$ cat src/rtl/run_ctrl_pkg.sv
// Shared types and constants for the run controller and the benches that drive it.
// Address constants describe where the core expects its jump-target LUT in data memory.
package run_ctrl_pkg;

    typedef enum logic [2:0] {
        IDLE  = 3'd0,
        LOAD  = 3'd1,
        HOLD  = 3'd2,
        RUN   = 3'd3,
        DONE  = 3'd4,
        FAULT = 3'd5
    } state_t;

    // The core raises core_done when its PC reaches this value.
    localparam logic [7:0] DONE_PC  = 8'd128;
    localparam logic [7:0] LUT_BASE = 8'd1;
    localparam logic [7:0] LUT_LAST = 8'd4;

endpackage

$ cat src/rtl/run_ctrl_sat_counter.sv
// Saturating up-counter with synchronous clear; clear has priority over enable.
// Latency: count visible the cycle after enable. No backpressure.
// Holds at all-ones instead of wrapping.
module sat_counter #(
    parameter int W = 16
) (
    input  logic         clk,
    input  logic         rst_n,
    input  logic         clr,
    input  logic         en,
    output logic [W-1:0] q
);

    always_ff @(posedge clk or negedge rst_n) begin
        if (!rst_n) begin
            q <= '0;
        end else if (clr) begin
            q <= '0;
        end else if (en && (q != {W{1'b1}})) begin
            q <= q + W'(1);
        end
    end

endmodule

$ cat src/rtl/run_ctrl.sv
// Host run controller: preloads data memory, holds the core in reset, then times its run.
// Latency: memory write one cycle after each accepted load byte; core released RST_CYC cycles after the last byte.
// Backpressure: ld_ready is high only in LOAD; bytes offered in any other state are not taken.
module run_ctrl
    import run_ctrl_pkg::*;
#(
    parameter int          AW      = 8,
    parameter int          CW      = 16,
    parameter int unsigned TIMEOUT = 32'hFFFF,
    parameter int          RST_CYC = 2
) (
    input  logic          clk,
    input  logic          reset,
    input  logic          start,
    input  logic          ld_valid,
    output logic          ld_ready,
    input  logic [AW-1:0] ld_addr,
    input  logic [7:0]    ld_data,
    input  logic          ld_last,
    output logic          mem_wr_en,
    output logic [AW-1:0] mem_addr,
    output logic [7:0]    mem_dat,
    output logic          core_rst,
    output logic          core_req,
    input  logic          core_done,
    output logic          busy,
    output logic          finished,
    output logic          timeout,
    output logic [CW-1:0] cycles
);

    localparam int HW = (RST_CYC > 1) ? $clog2(RST_CYC) : 1;

    state_t        state;
    state_t        next_state;
    logic [HW-1:0] hold_cnt;
    logic          xfer;
    logic          launch;
    logic          cnt_en;
    logic          go_run;
    logic          set_fin;
    logic          set_to;

    always_ff @(posedge clk or negedge reset) begin
        if (!reset) begin
            state <= IDLE;
        end else begin
            state <= next_state;
        end
    end

    always_comb begin
        next_state = state;
        launch     = 1'b0;
        cnt_en     = 1'b0;
        go_run     = 1'b0;
        set_fin    = 1'b0;
        set_to     = 1'b0;
        xfer       = ld_valid && (state == LOAD);
        ld_ready   = (state == LOAD);
        core_rst   = (state != RUN);
        busy       = (state == LOAD) || (state == HOLD) || (state == RUN);
        case (state)
            IDLE, DONE, FAULT: begin
                if (start) begin
                    next_state = LOAD;
                    launch     = 1'b1;
                end
            end
            LOAD: begin
                if (xfer && ld_last) begin
                    next_state = HOLD;
                end
            end
            // Counting starts on the entry edge so the first RUN cycle already reads 1.
            HOLD: begin
                if (hold_cnt == '0) begin
                    next_state = RUN;
                    go_run     = 1'b1;
                    cnt_en     = 1'b1;
                end
            end
            RUN: begin
                if (core_done) begin
                    next_state = DONE;
                    set_fin    = 1'b1;
                end else if (cycles == CW'(TIMEOUT)) begin
                    next_state = FAULT;
                    set_to     = 1'b1;
                end else begin
                    cnt_en     = 1'b1;
                end
            end
            default: next_state = IDLE;
        endcase
    end

    always_ff @(posedge clk or negedge reset) begin
        if (!reset) begin
            hold_cnt <= '0;
        end else if (state == LOAD) begin
            hold_cnt <= HW'(RST_CYC - 1);
        end else if ((state == HOLD) && (hold_cnt != '0)) begin
            hold_cnt <= hold_cnt - HW'(1);
        end
    end

    always_ff @(posedge clk or negedge reset) begin
        if (!reset) begin
            mem_wr_en <= 1'b0;
            mem_addr  <= '0;
            mem_dat   <= '0;
        end else begin
            mem_wr_en <= xfer;
            if (xfer) begin
                mem_addr <= ld_addr;
                mem_dat  <= ld_data;
            end
        end
    end

    always_ff @(posedge clk or negedge reset) begin
        if (!reset) begin
            core_req <= 1'b0;
            finished <= 1'b0;
            timeout  <= 1'b0;
        end else begin
            core_req <= go_run;
            if (launch) begin
                finished <= 1'b0;
                timeout  <= 1'b0;
            end else begin
                if (set_fin) finished <= 1'b1;
                if (set_to)  timeout  <= 1'b1;
            end
        end
    end

    sat_counter #(.W(CW)) u_cycles (
        .clk   (clk),
        .rst_n (reset),
        .clr   (launch),
        .en    (cnt_en),
        .q     (cycles)
    );

endmodule
$ cat config.mk
export PLATFORM = asap7
export DESIGN_NAME = run_ctrl
export DESIGN_NICKNAME = d
export VERILOG_FILES = /design/src/rtl/run_ctrl_pkg.sv /design/src/rtl/run_ctrl_sat_counter.sv /design/src/rtl/run_ctrl.sv
export SDC_FILE = /design/constraint.sdc
export NUM_CORES = 1
export LEC_CHECK = 0
export ABC_AREA = 1
export BUFFER_PORTS_ARGS = -buffer_cell BUFx2_ASAP7_75t_R
export CAP_MARGIN = 25
export CORE_MARGIN = 1
export CORE_UTILIZATION = 40
export CORNER = BC
export CTS_CLUSTER_DIAMETER = 5
export DETAILED_ROUTE_END_ITERATION = 16
export SLEW_MARGIN = 40
export SYNTH_ARGS = -nofsm -noshare
export SYNTH_HDL_FRONTEND = slang
export SYNTH_SLANG_ARGS = --single-unit
$ cat constraint.sdc
# times in ps, capacitances in fF
create_clock -name clk -period 370 [get_ports clk]
set_input_delay 37 -clock clk [delete_from_list [all_inputs] [get_ports clk]]
set_output_delay 37 -clock clk [all_outputs]
set_load 10 [all_outputs]
After elaboration in Yosys (flattened, before gate mapping)
Cells that the tools add are included.
{ "classes": {"addsub": 2, "mux": 26, "n_eq_ne": 12, "reduce_logical": 13} }
{ "op_table": {"columns": ["op", "n"], "rows": [
  ["2-to-1 mux 16 bit", 2],
  ["2-to-1 mux 1 bit", 17],
  ["adder 16 x 1 -> 16 bit, second input constant", 1],
  ["== test 16 bit, second input constant", 1],
  ["inequality test 16 bit, second input constant", 1],
  ["2-to-1 mux 3 bit", 5],
  ["case mux 3 bit (4 select lines)", 1],
  ["nonzero test 2 bit", 4],
  ["== test 3 x 2 -> 1 bit, second input constant", 2],
  ["== test 3 bit, second input constant", 2],
  ["inequality test 3 x 2 -> 1 bit, second input constant", 2],
  ["logical AND 1 bit", 4],
  ["inequality test 2 bit, second input constant", 2],
  ["AND reduction 4 bit", 1],
  ["== test 3 x 1 -> 1 bit, second input constant", 1],
  ["zero test 3 bit", 1],
  ["OR reduction 3 bit", 1],
  ["logical OR 1 bit", 2],
  ["inequality test 2 x 1 -> 1 bit, second input constant", 1],
  ["case mux 1 bit (2 select lines)", 1],
  ["subtractor 1 bit, second input constant", 1]
]} }
{ "word_totals": {"ff_bits": 40, "output_inout_bits": 39, "wordCells": 62, "input_bits": 22} }

Depth between registers and ports, before layout
{ "depth": {"depth_word": 7, "mapped_depth": 8, "mapped_depth_nobuf": 8} }

By module
A second synthesis with hierarchy kept.
{ "hier_totals": {"cells_unflattened": 289, "hier_area_um2": 37.675} }
{ "modules_own_cells": {"columns": ["mod", "area_per_inst_um2", "instances", "seq_area_each_um2", "cells_per_inst"], "rows": [
  ["run_ctrl", 19.814, 1, 9.098, 144],
  ["sat_counter", 17.860, 1, 6.065, 145]
]} }

Worst setup path before layout
OpenSTA, ideal clock, no wires.
{ "synth_timing": {"path_type": "flip-flop to flip-flop", "start": "reg u_cycles.q[0]", "end": "reg u_cycles.q[8]", "period_less_slack_ps": 195.8, "required_ps": 354.9, "stages_incl_launch_ff": 9, "n_path_buf": 0, "t_arrival_ps": 180.7, "setup_time_ps": 15.1, "setup_slack_ps": 174.2, "cell_sequence": "DFFASRHQNx1 -> NOR2x2 -> NAND2x2 -> NOR2x2 -> NAND2x2 -> NAND2x1 -> INVx2 -> AOI21x1 -> NOR2x1"} }
{ "synth_between": {"elab_chain_cells": 6, "word_cells_on_any_way": 10, "cone_classes": "1 x add/sub; 2 x eq/ne; 5 x mux; 2 x reduce/logical"} }
{ "synth_rtl": {"columns": ["item", "line_no", "source"], "rows": [
  ["from (decl)", "run_ctrl_sat_counter.sv:11", "output logic [W-1:0] q"],
  ["from (signal assigned)", "run_ctrl_sat_counter.sv:20", "q <= q + W'(1);"],
  ["branches (longest 6 deep; another with adder 16 x 1 -> 16 bit)", null, null]
]} }
Parallel ways; which one is timed is not known. The select of a mux whose other input is x is not followed.
A chain may end at the register's enable or synchronous reset.

Final worst setup path
{ "layout_timing": {"start": "reg state[0]", "end": "reg u_cycles.q[13]"} }
{ "layout_between": {"elab_chain_cells": 4, "word_cells_on_any_way": 11, "cone_classes": "4 x eq/ne; 3 x mux; 4 x reduce/logical"} }
{ "layout_rtl": {"columns": ["item", "line_no", "source"], "rows": [
  ["from (decl)", "run_ctrl.sv:34", "state_t state;"],
  ["from (signal assigned)", "run_ctrl.sv:48", "state <= next_state;"],
  ["== test 3 bit (tied with other cells)", "run_ctrl.sv:63", "case (state)"],
  ["OR reduction 3 bit / case mux 1 bit (2 select lines) (equally long branches)", "run_ctrl.sv:63", null],
  ["2-to-1 mux 1 bit / logical AND 1 bit (equally long branches)", "run_ctrl.sv:63, run_ctrl_sat_counter.sv:19", null],
  ["2-to-1 mux 16 bit / nonzero test 2 bit (equally long branches)", null, null]
]} }
Parallel ways exist; a longest one is shown, timed or not.

==> load_flow_metrics.sql <==
INSERT INTO impl_metrics (metric_group, metric, value, unit) VALUES
('placement', 'hpwl', '469', 'microns'),
('drt', 'routed_wirelength', '597', 'microns'),
('drt', 'wire_length_on_m3', '275', 'microns'),
('die', 'fp.dieArea', '124', 'sq um'),
('synthesis', 'ys.flop_type', 'DFFASRHQNx1_ASAP7_75t_R', ''),
('sta', 'tns', '0', 'ps'),
('sta', 'layout_min_cycle_time', '229', 'ps'),
('placement', 'place.port_buffers', '60', ''),
('synthesis', 'synth_cells', '252', ''),
('sta', 'report.final.slew_viol_count', '0', ''),
('cts', 'tritoncts', 'done', ''),
('setup_path', 'crit_path_start_kind', 'register', ''),
('drt', 'detailed_route_iter0_violations', '52', ''),
('sta', 'share_of_the_cycle_needed_by_the_critical_path_after_routing', '61.9', '%'),
('setup_path', 'arrival', '255', 'ps'),
('drt', 'postRouteAntennaNets', '0', ''),
('cells_and_area', 'syn2layout_area_growth', '25.3', '%'),
('cts', 'clk_pin_slew_worst_paths', '28', 'ps'),
('sta', 'worst_clock_skew', '3.98', 'ps'),
('setup_path', 'reg2reg_slack', '141', 'ps'),
('cells_and_area', 'ratio_of_cells_with_drive_above_1_in_the_final_layout', '24.9', '%'),
('cells_and_area', 'multi_input_comb_area', '15.2', 'sq um'),
('drt', 'via_per_inst', '5.42', ''),
('synthesis', 'async_reset_ff_share', '100', '%'),
('setup_path', 'critical_path.endpoint_type', 'register', ''),
('grt', 'grt_max_degree', '41', ''),
('placement', 'gp_weighted_congestion', '0.529', ''),
('synthesis', 'ys_seq_area_share', '45.4', '%'),
('die', 'fp.dieW', '11.1', 'microns'),
('drt', 'vias', '2277', ''),
('cts', 'clkLatencyLatePin', '40', 'ps'),
('placement', 'number_of_cells_after_detailed_placement', '413', ''),
('cts', 'cts-htree-levels', '2', ''),
('cells_and_area', 'final-seq-area', '15.2', 'sq um'),
('cts', 'cts_made_buffers', '5', ''),
('sta', 'worstMarginPinSlew', '142', 'ps'),
('synthesis', 'synthDominantCellAreaShare', '45.4', '%'),
('sta', 'grt_setup_unrepaired', 'no', ''),
('power', 'power_leakage', '19.4', 'nW'),
('synthesis', 'ff_latch_count_synth', '40', ''),
('cells_and_area', 'layout_commonest_cell', 'BUFx2_ASAP7_75t_R', ''),
('synthesis', 'post_synth_main_area_contributors', 'DFFASRHQNx1_ASAP7_75t_R, NOR2x1_ASAP7_75t_R, NAND2x1_ASAP7_75t_R', ''),
('cells_and_area', 'fillers', '483', ''),
('drt', 'top_layer', 'M5', ''),
('setup_path', 'crit_path_top_delay_cell', 'INVx1_ASAP7_75t_R', ''),
('sta', 'maxClockFrequency', '4.37', 'GHz'),
('setup_path', 'critical_path.cell_chain', 'INVx1 > AO21x1 > NOR2x1 > INVx1 > OAI21x1 > OAI21x1', ''),
('drt', 'route.detailed.drc', '0', ''),
('run_status', 'status', 'finished clean', ''),
('grt', 'grt_use_total', '6.29', '%'),
('die', 'chipHeight', '11.1', 'microns'),
('setup_path', 'crit_fanout', '14', ''),
('power', 'cellPowerDensity', '20400', 'mW/mm^2'),
('die', 'io-pin-count', '61', ''),
('sta', 'report.final.hold_viol_count', '0', ''),
('setup_path', 'cpLargestDelayFamily', 'buffers and inverters', ''),
('cts', 'cts_buffer_depth', '2', ''),
('cts', 'numClockSinks', '40', ''),
('sta', 'timing.slew.headroom', '55.7', '%'),
('grt', 'grt_pass1_wl', '1010', 'microns'),
('power', 'vdd_drop_max', '4.39', 'mV'),
('cells_and_area', 'mostFrequentLayoutCells', 'BUFx2_ASAP7_75t_R, INVx1_ASAP7_75t_R, DFFASRHQNx1_ASAP7_75t_R, TIEHIx1_ASAP7_75t_R, NOR2x1_ASAP7_75t_R', ''),
('synthesis', 'synth_top_area_cell', 'DFFASRHQNx1_ASAP7_75t_R', ''),
('hold_path', 'timing.hold.worst.class', 'input pin to register', ''),
('cts', 'post-cts-setup-buffer-count', '0', ''),
('grt', 'grt_remaining_overflow', '0', ''),
('cts', 'postCtsHoldBufs', '0', ''),
('drt', 'wl_per_cell', '1.42', 'microns'),
('synthesis', 'yosysUniqueCellTypes', '24', ''),
('setup_path', 'worst-path-buf-inv', '2', ''),
('run', 'maxCapViolCount', '0', '');
state kept, by name (all words and copies together) (netlist names):
| register | cells |
|---|---|
| timeout | 1 |
| core_req | 1 |
| mem_wr_en | 1 |
| state | 3 |
| mem_dat | 8 |
| finished | 1 |
| hold_cnt | 1 |
| mem_addr | 8 |
| u_cycles.q | 16 |
path summary, 6_finish.rpt:
check                                from        endpoint  depth (start not counted)
min in group asynchronous           reset   u_cycles.q[0]                          1
min                            ld_data[2]      mem_dat[2]                          2
min reg2reg                u_cycles.q[15]  u_cycles.q[15]                          1
max                              state[0]  u_cycles.q[13]                          6
max in group asynchronous           reset  u_cycles.q[11]                          1
max reg2reg                      state[0]  u_cycles.q[13]                          6
report_power, final:
part / total, W / switching (W) / internal (W)
combinational: 0.000517 / 0.000356 / 0.000161
clock: 0.0000927 / 0.0000543 / 0.0000384
sequential: 0.000242 / 0.0000407 / 0.000202
synthesized netlist by cell type, types with 2 or more instances:
library cell and n:
OA21x2_ASAP7_75t_R 2, NOR2x1_ASAP7_75t_R 37, AND3x1_ASAP7_75t_R 5, NOR3x1_ASAP7_75t_R 2, NOR2x2_ASAP7_75t_R 2, AO21x1_ASAP7_75t_R 23, XOR2x2_ASAP7_75t_R 7, OR4x1_ASAP7_75t_R 2
AOI21x1_ASAP7_75t_R 8, INVx2_ASAP7_75t_R 2, NAND2x2_ASAP7_75t_R 2, DFFASRHQNx1_ASAP7_75t_R 40, AND2x2_ASAP7_75t_R 2, BUFx3_ASAP7_75t_R 2, INVx1_ASAP7_75t_R 51, NAND3x1_ASAP7_75t_R 3
OAI21x1_ASAP7_75t_R 19, BUFx2_ASAP7_75t_R 4, NAND2x1_ASAP7_75t_R 34
kinds of logic after synthesis:
family                    Yosys count  share of synthesized area (%)
and+or+nand+nor                    91                           25.8
buffers and inverters              60                           8.87
AOI/OAI and AO/OA                  53                           16.4
DFF                                40                           45.4
xor gates and xnor gates            7                           3.36
other                               1                          0.131
cell type report:
type	count	share of cell area (%)
flip-flops and latches	40	36.2
multi-input cells	151	36.4
repair buffers	63	11.4
clock buffers	6	1.43
well taps	66	4.60
clock inverters	1	0.209
inverters	53	5.61
tie cells	40	4.18
routing by layer:
| layer | vias to the layer above | global-route usage (%) |
|---|---|---|
| M1 | 928 | - |
| M2 | 1209 | 14.3 |
| M3 | 101 | 11.8 |
| M4 | 39 | 2.65 |
| M5 | 0 | 2.17 |
| M6 | 0 | 0 |
| M7 | - | 0 |
metrics by stage:
stage | total power [W] | utilization [%] | setup slack, ps | area, sq um
3_5_place_dp | 0.000767 | 50.9 | 146 | 41.1
2_1_floorplan | 0.000678 | - | 174 | 35.1
5_1_grt | 0.000885 | 51.7 | 129 | 41.8
3_3_place_gp | 0.000753 | 50.5 | 127 | 40.9
4_1_cts | 0.000859 | 51.7 | 141 | 41.8
6_report | 0.000852 | 51.7 | 141 | 41.8
Power figures use the tool's default switching activity.
